==> src/rtl/mult_6x6.sv <==
// Unsigned 6x6 Vedic (Urdhva Tiryagbhyam) multiplier with registered 12-bit product.
// Define MULT_6X6_PIPE_EN to register the sub-products as well (latency 2 instead of 1).
module mult_6x6 (
  input  logic        clk,
  input  logic        rst_n,
  input  logic        in_valid,
  input  logic [5:0]  A,
  input  logic [5:0]  B,
  output logic        out_valid,
  output logic [11:0] p
);

  function automatic logic [1:0] ha(input logic x, input logic y);
    return {x & y, x ^ y};
  endfunction

  function automatic logic [1:0] fa(input logic x, input logic y, input logic z);
    return {(x & y) | (x & z) | (y & z), x ^ y ^ z};
  endfunction

  // 3x3 vertical/crosswise columns; each result is {carry, sum}, carries ripple upward
  function automatic logic [5:0] vedic3(input logic [2:0] a, input logic [2:0] b);
    logic [1:0] c1, c2a, c2b, c3a, c3b, c4;
    c1  = ha(a[1] & b[0], a[0] & b[1]);
    c2a = fa(a[2] & b[0], a[1] & b[1], a[0] & b[2]);
    c2b = ha(c2a[0], c1[1]);
    c3a = fa(a[2] & b[1], a[1] & b[2], c2a[1]);
    c3b = ha(c3a[0], c2b[1]);
    c4  = fa(a[2] & b[2], c3a[1], c3b[1]);
    return {c4[1], c4[0], c3b[0], c2b[0], c1[0], a[0] & b[0]};
  endfunction

  function automatic logic [11:0] recombine(input logic [5:0] q0, input logic [5:0] q1,
                                            input logic [5:0] q2, input logic [5:0] q3);
    logic [6:0] mid;
    mid = {1'b0, q1} + {1'b0, q2};
    return {6'b000000, q0} + {2'b00, mid, 3'b000} + {q3, 6'b000000};
  endfunction

  logic [5:0]  w_q0, w_q1, w_q2, w_q3;
  logic [11:0] w_p;
  logic        w_v;
  logic [11:0] r_p;
  logic        r_v;

  assign w_q0 = vedic3(A[2:0], B[2:0]);
  assign w_q1 = vedic3(A[5:3], B[2:0]);
  assign w_q2 = vedic3(A[2:0], B[5:3]);
  assign w_q3 = vedic3(A[5:3], B[5:3]);

`ifdef MULT_6X6_PIPE_EN
  logic [5:0] r_q0, r_q1, r_q2, r_q3;
  logic       r_v1;

  // First stage: capture the four sub-products and their valid bit
  always_ff @(posedge clk or negedge rst_n) begin
    if (!rst_n) begin
      r_q0 <= 6'd0;
      r_q1 <= 6'd0;
      r_q2 <= 6'd0;
      r_q3 <= 6'd0;
      r_v1 <= 1'b0;
    end else begin
      r_q0 <= w_q0;
      r_q1 <= w_q1;
      r_q2 <= w_q2;
      r_q3 <= w_q3;
      r_v1 <= in_valid;
    end
  end

  assign w_p = recombine(r_q0, r_q1, r_q2, r_q3);
  assign w_v = r_v1;
`else
  assign w_p = recombine(w_q0, w_q1, w_q2, w_q3);
  assign w_v = in_valid;
`endif

  // Output stage: product only advances on a valid pair, otherwise holds
  always_ff @(posedge clk or negedge rst_n) begin
    if (!rst_n) begin
      r_p <= 12'h000;
      r_v <= 1'b0;
    end else begin
      r_v <= w_v;
      if (w_v) begin
        r_p <= w_p;
      end else begin
        r_p <= r_p;
      end
    end
  end

  assign p         = r_p;
  assign out_valid = r_v;

endmodule

==> config.mk <==
export PLATFORM = ihp-sg13g2
export DESIGN_NAME = mult_6x6
export DESIGN_NICKNAME = d
export VERILOG_FILES = /design/src/rtl/mult_6x6.sv
export SDC_FILE = /design/constraint.sdc
export NUM_CORES = 1
export LEC_CHECK = 0
export ABC_AREA = 1
export ABC_CLOCK_PERIOD_IN_PS = 5300
export BUFFER_PORTS_ARGS = -buffer_cell sg13g2_buf_4
export CORE_AREA = 35 35 121 116
export CTS_CLUSTER_DIAMETER = 100
export DETAILED_ROUTE_END_ITERATION = 16
export DIE_AREA = 0 0 156 151
export PLACE_DENSITY_LB_ADDON = 0.1
export SYNTH_ARGS = -nofsm -noshare
export SYNTH_HDL_FRONTEND = slang
export SYNTH_SLANG_ARGS = --single-unit
==> constraint.sdc <==
create_clock -name clk -period 5.3 [get_ports clk]
set_clock_uncertainty 0.1 [all_clocks]
set_input_delay 0.795 -clock clk [delete_from_list [all_inputs] [get_ports clk]]
set_output_delay 0.795 -clock clk [all_outputs]
set_load 0.01 [all_outputs]
### Word level (Yosys, flattened, before mapping)

Cells that the tools add are included.

* register bits: 13
* word-level logic and storage cells: 149
* output and inout port bits: 13

* add/sub/neg operators: 3
* bitwise operators: 144

Operator list (number)
* AND 1 bit: 84
* XOR 1 bit: 36
* bitwise OR 1 bit: 24
* adder 11 x 12 -> 12 bit: 1
* adder 6 x 10 -> 11 bit: 1
* adder 6 x 6 -> 7 bit: 1

### Longest topological paths before layout

Gate-level depths: netlist of the first run.

* depth after elaboration: 13
* gate-level depth with buffers: 24
* mapped depth without buffers: 24

### Least setup slack after synthesis of the first run

Ideal clock, no wire load.

* kind: input to register
* start point: input port A[5]
* end point: register r_p[10], in the netlist p[10]
* slack: 2.835 ns
* stages on the path: 19
* data required time: 5.081 ns
* arrival time: 2.245 ns
* cell sequence: nand2_1 > nand2_2 > nand2_1 > nand3_1 > nand2_1 > nand2_2 > xnor2_1 > a21oi_2 > xnor2_1 > xor2_1 > nand2_1 > xnor2_1 > nor2_1 > o21ai_1 > nand2_2 > nand2_2 > nand2_2 > nand3_1 > nand2_1

* cells in the longest elaborated chain, start to end: 13
* elaborated cells between the ends (all ways): 52
* those cells by class: 3 x add/sub; 49 x bitwise

RTL lines
* start: declaration: line 7 `input logic [5:0] A,`
* AND 1 bit: line 25 `c2a = fa(a[2] & b[0], a[1] & b[1], a[0] & b[2]);`
* AND 1 bit: line 18 `return {(x & y) | (x & z) | (y & z), x ^ y ^ z};`
* bitwise OR 1 bit (2 in a row): line 18
* AND 1 bit: line 18
* bitwise OR 1 bit (2 in a row): line 18
* AND 1 bit: line 18
* bitwise OR 1 bit (2 in a row): line 18
* adder 6 x 6 -> 7 bit: line 36 `mid = {1'b0, q1} + {1'b0, q2};`
* adder 6 x 10 -> 11 bit: line 37 `return {6'b000000, q0} + {2'b00, mid, 3'b000} + {q3, 6'b000000};`
* adder 11 x 12 -> 12 bit *: line 37
* end signal: assignment: line 87 `r_p <= w_p;`
* end signal: assignment: line 89 `r_p <= r_p;`
* end: declaration: line 43 `logic [11:0] r_p;`

Mark *: on every way between the ends. The rest lies on a longest branch, timed or not.
A chain may end at the register's enable or synchronous reset.

### Worst setup path in the final report of the first run

* start point: input port A[3]
* end point: register r_p[10], in the netlist p[10]

Same word-level chain as after synthesis.

==> summary.txt, run 1 <==
Clk pwr share -> 11.2%
Max VDD drop -> 1.199 mV
Hold_buf cts -> 0
Cell Area, Synth -> 3110 um2
Final Wtd Congestion -> 0.5230
Maximum level of the CTS H-tree -> 1
First-pass GRT wire length -> 9201 um
Detailed Route Iter0 Violations -> 52
Number of detailed-route iterations in the first pass -> 4
I/O Pins -> 28
Die W -> 156 um
Hpwl dp -> 5076 um
Clk root buf -> buf_4
Worst slew margin -> 91.15%
FF+latch count, synth -> 13
Hold Vio Cnt, Final -> 0
Routed wl Metal3 -> 2680 um
GRT Total Usage -> 3.298%
Drt wl/cell -> 18.31 um
Final Max Tran Viols -> 0
Setup bufs post-CTS -> 0
Synth cell types -> 21
Crit path DAT -> 2.56 ns
Vias per inst -> 5.150
Detailed Route WL -> 5732 um
Number of fill cells in the layout -> 412
Post-Syn Nets -> 295
Worst-Skew Late Latency -> 0.17 ns
Final period utilization -> 49.09%
Ys flop type -> dfrbpq_1
CTS resizes -> 0
# DRC -> 0
Routed vias -> 1612
Max Cap Violations -> 0
Final-report setup violation count -> 0
Switching Share -> 31.05%
Synth area leader -> dfrbpq_1
Worst Hold Class -> reg -> reg
Metal4 wire length -> 5 um
Leakage power figure -> 197.1 nW
Crit path kind -> in -> reg
Via count of the first global-routing pass -> 1673
Row Count -> 20
Nets -> 329
TritonCTS buffer count -> 3
DRT Metal2 WL -> 3047 um
Startpoint types -> input port
Mapped Cells -> 280
Most numerous cell in the Yosys netlist -> nand2_1
Share of the synthesized area in the top cell type -> 20.48%
P_int -> 263.0 uW
Unrepaired setup endpoints after global routing -> no
Antenna Cells -> 0
CTS tree -> done
Total power -> 381.7 uW
Net switching power -> 118.5 uW
Synth Warn # -> 1
Worst endpoint required time -> 5.26 ns
PortBufs -> 27
Largest net degree at the start of global routing -> 9
Sum of negative setup slack -> 0 ns
Endpoint type of the worst setup path -> flop
Register share of total power -> 44.7%
P per Cell Area -> 107.3 nW/um2
Synth area leaders -> dfrbpq_1 20%, nand2_1 19%, nand2_2 13%
Clock-pin slew on the worst setup and hold paths -> 0.05 ns
Antenna Nets Post-Route -> 0
Post-synth top cells -> 81 x nand2_1, 37 x nand2_2, 27 x xnor2_1
CTS sink count -> 13
Maximum operating frequency -> 384.3 MHz
Share of cells above drive strength 1 -> 27.16%
Total grt overflow -> 0
Initial antenna violation count -> 0
# Taps -> 0
Max-fanout violation count -> 0
Status -> completed
Mean Syn Cell Area -> 11.11 um2
DIE AREA -> 23560 um2
Combinational power share -> 44.1%
Crit-path max FO -> 6
Worst-margin pin slew -> 0.2218 ns
Initial Util -> 47.88%
Minimum clock period -> 2.602 ns
Core box area -> 6496 um2
Die height -> 151 um
Share of the yosys chip area belonging to registers -> 20.48%
Area grow syn2layout -> 14.41%
Clk buf depth -> 2
-- worst max-delay path, stage by stage --
cell     delay, ns
buf_4         0.09
nand2_1       0.09
xnor2_1       0.14
xor2_1        0.17
a21oi_1       0.14
inv_2         0.05
nand2_1       0.07
nand2_2       0.05
nand3_1       0.08
nand2_1       0.06
inv_1         0.05
nor2_1        0.09
nand2_1       0.09
xnor2_1       0.12
nor2_1        0.07
o21ai_1       0.16
nand2_2       0.09
nand3_1       0.05
nand3_1       0.08
nand2_1       0.04
-- power by group through the flow --
| stage | Clock (mW) | Sequential (mW) | Combinational (mW) |
|---|---|---|---|
| 4_1_cts | 0.0429 | 0.171 | 0.173 |
| 2_1_floorplan | 0 | 0.176 | 0.106 |
| 6_report | 0.0426 | 0.171 | 0.168 |
| 3_3_place_gp | 0 | 0.172 | 0.170 |
| 5_1_grt | 0.0467 | 0.172 | 0.190 |
| 3_5_place_dp | 0 | 0.173 | 0.172 |
-- metal layers --
layer / global-route usage, % / part of all wire [%] / vias up
Metal2: 7.396 / 53 / 665
Metal4: 0 / 0.087 / 0
Metal5: 0 / 0 / -
Metal1: - / - / 945
Metal3: 5.943 / 47 / 2
-- worst paths after layout --
| kind | start | end | slack [ns] | depth (start not counted) |
|---|---|---|---|---|
| min in group asynchronous | rst_n | p[2]$_DFFE_PN0P_ | 0.72 | 1 |
| max in group asynchronous | rst_n | p[10]$_DFFE_PN0P_ | 4.10 | 2 |
| hold / removal | p[2]$_DFFE_PN0P_ | p[2]$_DFFE_PN0P_ | 0.20 | 2 |
| setup reg to reg | p[0]$_DFFE_PN0P_ | p[0]$_DFFE_PN0P_ | 4.77 | 2 |
| hold reg to reg | p[2]$_DFFE_PN0P_ | p[2]$_DFFE_PN0P_ | 0.20 | 2 |
| setup / recovery | A[3] | p[10]$_DFFE_PN0P_ | 2.70 | 20 |
-- cells in the final DEF, fill, tap and decap left out, drive strengths merged --
| cell | instances |
|---|---|
| nand2b | 9 |
| nand3 | 25 |
| or2 | 1 |
| dfrbpq | 13 |
| o21ai | 5 |
| buf | 34 |
| xnor2 | 27 |
| inv | 29 |
| a21oi | 16 |
| nand2 | 118 |
| nor2 | 21 |
| nor2b | 4 |
| xor2 | 9 |
| a22oi | 2 |
-- cell families after synthesis --
family	Yosys count	share of synthesized area, %
and+or+nand+nor	178	48.83
DFF	13	20.48
xor gates and xnor gates	36	16.80
AOI/OAI and AO/OA	23	7.699
buffers and inverters	30	6.185
-- cell type report --
| class | instances | area, um2 | area share, % |
|---|---|---|---|
| multi-input combinational | 237 | 2281 | 64.10 |
| sequential | 13 | 636.9 | 17.90 |
| timing repair buffer | 31 | 420.9 | 11.83 |
| inverter | 28 | 170.6 | 4.793 |
| clock buffer | 3 | 43.55 | 1.224 |
| clock inverter | 1 | 5.443 | 0.1530 |
-- state kept, by name (all words and copies together) (netlist names) --
register	count
out_valid	1
p	12
-- stage by stage --
stage | cells | instance area (um2) | hold slack [ns] | utilization, % | setup WS [ns]
floorplan | 280 | 3110 | 0.1939 | - | 2.835
global placement | 309 | 3509 | 0.1885 | 54.02 | 2.552
detailed placement | 309 | 3509 | 0.1843 | 54.02 | 2.502
CTS | 313 | 3558 | 0.1996 | 54.78 | 2.695
global route | 313 | 3558 | 0.2073 | 54.78 | 2.445
finish | 313 | 3558 | 0.1965 | 54.78 | 2.698
(Power assumes the default switching activity.)
==> run 2, diff against run 1 <==
--- a/config.mk
+++ b/config.mk
@@ -6,7 +6,7 @@
 export NUM_CORES = 1
 export LEC_CHECK = 0
 export ABC_AREA = 1
-export ABC_CLOCK_PERIOD_IN_PS = 5300
+export ABC_CLOCK_PERIOD_IN_PS = 2100
 export BUFFER_PORTS_ARGS = -buffer_cell sg13g2_buf_4
 export CORE_AREA = 35 35 121 116
 export CTS_CLUSTER_DIAMETER = 100
==> constraint.sdc (replaced) <==
create_clock -name clk -period 2.1 [get_ports clk]
set_clock_uncertainty 0.1 [all_clocks]
set_input_delay 0.315 -clock clk [delete_from_list [all_inputs] [get_ports clk]]
set_output_delay 0.315 -clock clk [all_outputs]
set_load 0.01 [all_outputs]
==> summary.txt, run 2 (same netlist as run 1, synthesis figures left out) <==
Status -> complete, but fails checks
Failing checks -> setup timing
Startpoint types -> input port
P per Cell Area -> 243.5 nW/um2 (+130%)
Crit path DAT -> 2.07 ns (-0.49 ns)
Vias per inst -> 4.919 (-4.5%)
Initial antenna violation count -> 0 (unchanged)
Combinational power share -> 47.8% (+3.7 points)
RR Startpoint -> p[0]$_DFFE_PN0P_
Area grow syn2layout -> 35.94%
Worst-margin pin slew -> 0.2078 ns (-0.01400 ns)
Clk buf depth -> 2 (unchanged)
Worst setup path start -> B[4]
Final instance area -> 4228 um2 (+19%)
Routed vias -> 1884 (+17%)
DP Worst Slack -> -0.1968 ns (-2.698 ns)
Max-fanout violation count -> 0 (unchanged)
Hold Vio Cnt, Final -> 0 (unchanged)
Via count of the first global-routing pass -> 1808 (+8.1%)
Worst endpoint required time -> 2.06 ns (-3.20 ns)
Max VDD drop -> 2.833 mV (+140%)
CTS sink count -> 13 (unchanged)
Sum of negative setup slack -> -0.007499 ns (-0.007499 ns)
Worst-Skew Late Latency -> 0.18 ns (about the same)
Final Max Tran Viols -> 0 (unchanged)
Antenna Nets Post-Route -> 0 (unchanged)
GRT Total Usage -> 3.623% (+0.32 points)
DP Area -> 3959 um2 (+13%)
First-pass GRT wire length -> 10050 um (+9.2%)
Unrepaired setup endpoints after global routing -> yes
DRT Metal2 WL -> 3557 um (+17%)
Worst Hold Class -> in -> reg
Final period utilization -> 100.4%
CTS tree -> done
Commonest cells after routing, fill and taps aside -> 74 x buf_1, 69 x nand2_1, 49 x nand2_2, 27 x xnor2_1, 25 x nand3_1
Final Wtd Congestion -> 0.5245 (+0.29%)
Net switching power -> 320.9 uW (+170%)
# Taps -> 0 (unchanged)
Nets -> 399 (+21%)
Detailed Route WL -> 6707 um (+17%)
I/O Pins -> 28 (unchanged)
Register share of total power -> 41.8% (-2.9 points)
Multi-input logic area -> 2332 um2 (+2.2%)
Post-route setup slack -> -0.007499 ns (-2.706 ns)
Max FFs per register -> 12 (unchanged)
Clock-pin slew on the worst setup and hold paths -> 0.05 ns (about the same)
P_int -> 708.5 uW (+170%)
Maximum level of the CTS H-tree -> 1 (unchanged)
Total grt overflow -> 0 (unchanged)
Clk pwr share -> 10.4% (-0.8 points)
Die W -> 156 um (unchanged)
PortBufs -> 27 (unchanged)
Most common cell after layout, fill and taps aside -> buf_1
Worst Setup EP -> p[10]$_DFFE_PN0P_
Endpoint type of the worst setup path -> flop
Leakage power figure -> 159.0 nW (-19%)
Detailed Route Iter0 Violations -> 127 (+140%)
Routed wl Metal3 -> 2998 um (+12%)
Hold_sp -> in_valid
# DRC -> 0 (unchanged)
Switching Share -> 31.17% (+0.12 points)
Register area -> 636.9 um2 (unchanged)
Reg2reg path depth -> 2 (unchanged)
Crit path kind -> in -> reg
Worst slew margin -> 91.71% (+0.56 points)
Metal4 wire length -> 151 um (+2900%)
Largest net degree at the start of global routing -> 9 (unchanged)
TritonCTS buffer count -> 3 (unchanged)
Drt wl/cell -> 17.51 um (-4.4%)
Antenna Cells -> 0 (unchanged)
Number of fill cells in the layout -> 410 (-0.49%)
Die height -> 151 um (unchanged)
Crit-path max FO -> 4 (-2)
Minimum clock period -> 2.107 ns
Final-report setup violation count -> 1 (+1)
Number of detailed-route iterations in the first pass -> 4 (unchanged)
Max Cap Violations -> 0 (unchanged)
Core box area -> 6496 um2 (unchanged)
FF-to-FF End -> p[0]$_DFFE_PN0P_
Clk root buf -> buf_4
Row Count -> 20 (unchanged)
Initial Util -> 47.88% (unchanged)
Total power -> 1.030 mW (+170%)
DIE AREA -> 23560 um2 (unchanged)
Hpwl dp -> 5713 um (+13%)
Maximum operating frequency -> 474.5 MHz
R2R Setup Slk -> 1.57 ns (-3.20 ns)
Share of cells above drive strength 1 -> 26.37% (-0.79 points)
## run 2: power by group through the flow
stage,sequential [mW],clock (mW),combinational (mW)
finish,0.430,0.107,0.492
global route,0.434,0.117,0.546
CTS,0.431,0.109,0.478
detailed placement,0.435,0,0.472
global placement,0.434,0,0.465
floorplan,0.444,0,0.269
## run 2: final cells by class
cell class	count	share of cell area, %
clock buffers	3	1.030
clock inverters	1	0.1288
inverters	28	4.120
multi-input cells	237	55.15
flip-flops and latches	13	15.06
repair buffers	101	24.51
## run 2: what timing repair did
action	CTS	global route
endpoints found under the setup margin	1	4
gates resized for setup	0	25
pin swaps	2	32
setup buffers	2	7
hold buffers	0	0
## run 2: per-stage QoR
stage               std cells  hold slack (ns)  util, %
floorplan                 280           0.1939        -
global placement          371           0.1862    60.95
detailed placement        371           0.1910    60.95
CTS                       377           0.1455    61.93
global route              383           0.1417    65.08
finish                    383           0.1493    65.08
## run 2: worst min-delay path by stage
stage	to	cells past startpoint
final	out_valid$_DFF_PN0_	1
after global routing	out_valid$_DFF_PN0_	1
after CTS	out_valid$_DFF_PN0_	1
after detailed placement	p[10]$_DFFE_PN0P_	2
after global placement	p[2]$_DFFE_PN0P_	2
after floorplan	p[0]$_DFFE_PN0P_	2
## run 2: layer usage
layer	track usage, %	vias up	part of all wire (%)
Metal1	-	1086	-
Metal2	8.282	776	53
Metal3	6.406	22	45
Metal4	0	0	2.3
Metal5	0	-	0
## run 2: worst max-delay path: stages
cell and delay (ns):
buf_4 0.08, nand2_2 0.06, inv_2 0.04, nand2_2 0.08, nand3_1 0.08, nand2_1 0.08, nand2_2 0.05, nand2_2 0.07
a22oi_1 0.13, xnor2_1 0.17, xor2_1 0.21, inv_1 0.07, nand2_2 0.05, nand3_1 0.11, a21oi_2 0.10, o21ai_1 0.09
nand2_2 0.05, nand2_2 0.05, nand2_2 0.04, nand3_1 0.10, nand2_1 0.05
==> run 3, diff against run 2 <==
--- a/config.mk
+++ b/config.mk
@@ -7,7 +7,7 @@
 export LEC_CHECK = 0
 export ABC_AREA = 1
 export ABC_CLOCK_PERIOD_IN_PS = 2100
-export BUFFER_PORTS_ARGS = -buffer_cell sg13g2_buf_4
+export BUFFER_PORTS_ARGS = -buffer_cell sg13g2_buf_2
 export CORE_AREA = 35 35 121 116
 export CTS_CLUSTER_DIAMETER = 100
 export DETAILED_ROUTE_END_ITERATION = 16
==> constraint.sdc (replaced) <==
create_clock -name clk -period 2.1 [get_ports clk]
set_clock_uncertainty 0.1 [all_clocks]
set_input_delay 0.105 -clock clk [delete_from_list [all_inputs] [get_ports clk]]
set_output_delay 0.105 -clock clk [all_outputs]
set_load 0.01 [all_outputs]
==> summary.txt, run 3 (same netlist as run 1, synthesis figures left out) <==
Status -> completed
PortBufs -> 27 (unchanged)
Worst endpoint required time -> 2.06 ns (about the same)
Area grow syn2layout -> 13.48%
Final Max Tran Viols -> 0 (unchanged)
Hold WS -> 0.05399 ns (-0.09529 ns)
Reg2reg path depth -> 2 (unchanged)
Maximum operating frequency -> 514.0 MHz (+8.3%)
Via count of the first global-routing pass -> 1628 (-10%)
# Taps -> 0 (unchanged)
Crit path kind -> in -> reg
Clk buf depth -> 2 (unchanged)
Final-report setup violation count -> 0 (-1)
Vias per inst -> 5.012 (+1.9%)
Startpoint types -> input port
CTS sink count -> 13 (unchanged)
Clock-pin slew on the worst setup and hold paths -> 0.05 ns (about the same)
Hpwl dp -> 5212 um (-8.8%)
Routed vias -> 1629 (-14%)
Fin util -> 54.33% (-11 points)
Worst slew margin -> 91.16% (-0.56 points)
Final period utilization -> 92.64% (-7.7 points)
Detailed Route Iter0 Violations -> 80 (-37%)
P per Cell Area -> 267.4 nW/um2 (+9.8%)
Total grt overflow -> 0 (unchanged)
Total power -> 943.6 uW (-8.3%)
Max VDD drop -> 2.267 mV (-20%)
Initial Util -> 47.88% (unchanged)
Clk root buf -> buf_4
Worst Hold Class -> in -> async
Worst-Skew Late Latency -> 0.17 ns (about the same)
Minimum clock period -> 1.945 ns (-0.1620 ns)
Detailed Route WL -> 5909 um (-12%)
Most common cell after layout, fill and taps aside -> nand2_1
Crit path DAT -> 1.91 ns (-0.16 ns)
I/O Pins -> 28 (unchanged)
Core box area -> 6496 um2 (unchanged)
Antenna Cells -> 0 (unchanged)
Leakage power figure -> 196.6 nW (+24%)
Crit-path max FO -> 6 (+2)
Row Count -> 20 (unchanged)
Antenna Nets Post-Route -> 0 (unchanged)
Die height -> 151 um (unchanged)
FF-to-FF End -> p[0]$_DFFE_PN0P_
Final Wtd Congestion -> 0.5308 (+1.2%)
# DRC -> 0 (unchanged)
Hold Vio Cnt, Final -> 0 (unchanged)
Share of cells above drive strength 1 -> 28.00% (+1.6 points)
DIE AREA -> 23560 um2 (unchanged)
Worst setup path start -> A[4]
Max-fanout violation count -> 0 (unchanged)
Commonest cells after routing, fill and taps aside -> 76 x nand2_1, 42 x nand2_2, 27 x xnor2_1, 27 x buf_2, 25 x nand3_1
Max FFs per register -> 12 (unchanged)
Number of detailed-route iterations in the first pass -> 4 (unchanged)
Maximum level of the CTS H-tree -> 1 (unchanged)
First-pass GRT wire length -> 9158 um (-8.9%)
Sum of negative setup slack -> 0 ns (+0.007499 ns)
Initial antenna violation count -> 0 (unchanged)
Drt wl/cell -> 18.18 um (+3.8%)
Largest net degree at the start of global routing -> 9 (unchanged)
CTS tree -> done
Worst-margin pin slew -> 0.2217 ns (+0.01392 ns)
Nets -> 341 (-15%)
Die W -> 156 um (unchanged)
R2R Setup Slk -> 1.57 ns (about the same)
TritonCTS buffer count -> 3 (unchanged)
GRT Total Usage -> 3.273% (-0.35 points)
Max Cap Violations -> 0 (unchanged)
RR Startpoint -> p[0]$_DFFE_PN0P_
Endpoint type of the worst setup path -> flop
-- run 3: repair_timing --
action | 4_1_cts | 5_1_grt
endpoints found under the hold margin | 2 | 0
hold buffers | 1 | 0
setup endpoints to repair | 0 | 2
setup buffers | 0 | 5
resized for setup | 0 | 6
-- run 3: through the flow --
stage / std cells / worst slack, ns / cell area [um2]
global route: 325 / -0.02972 / 3529
detailed placement: 315 / 0.001610 / 3406
global placement: 315 / 0.04263 / 3406
CTS: 320 / 0.1854 / 3471
finish: 325 / 0.1545 / 3529
floorplan: 280 / 0.3252 / 3110
-- run 3: layout make-up --
| class | instances | area (um2) |
|---|---|---|
| sequential | 13 | 636.9 |
| timing repair buffer | 43 | 370.1 |
| clock inverter | 1 | 5.443 |
| inverter | 28 | 170.6 |
| fill | 420 | 2967 |
| clock buffer | 3 | 43.55 |
| multi-input combinational | 237 | 2302 |
-- run 3: how the worst max path moves through the flow --
stage,endpoint,cells past startpoint
3_3_place_gp,p[10]$_DFFE_PN0P_,22
4_1_cts,p[10]$_DFFE_PN0P_,22
3_5_place_dp,p[10]$_DFFE_PN0P_,22
2_1_floorplan,p[10]$_DFFE_PN0P_,19
6_report,p[10]$_DFFE_PN0P_,21
5_1_grt,p[10]$_DFFE_PN0P_,23
-- run 3: power by group --
part / total (mW) / switching, mW / internal (mW)
Sequential: 0.427 / 0.0166 / 0.410
Clock: 0.104 / 0.0499 / 0.0541
Combinational: 0.413 / 0.234 / 0.178
Total: 0.944 / 0.301 / 0.643
-- run 3: critical path, cell delays in order --
cell	delay (ns)
buf_2	0.10
nand2_1	0.06
nand2_2	0.06
nand2_1	0.05
nand3_1	0.12
nand2_1	0.07
nand2_2	0.06
xnor2_1	0.11
a21oi_2	0.10
xnor2_1	0.15
xor2_1	0.22
inv_1	0.07
nand2_2	0.05
nand3_1	0.11
a21oi_2	0.10
o21ai_1	0.11
nand2_2	0.05
nand2_2	0.05
nand2_2	0.04
nand3_1	0.07
nand2_1	0.04
-- run 3: layer usage --
layer | wire, um | GRT usage (%) | vias to the layer above
Metal1 | - | - | 965
Metal2 | 3187 | 7.435 | 662
Metal3 | 2714 | 5.824 | 2
Metal4 | 7 | 0 | 0
Metal5 | 0 | 0 | -
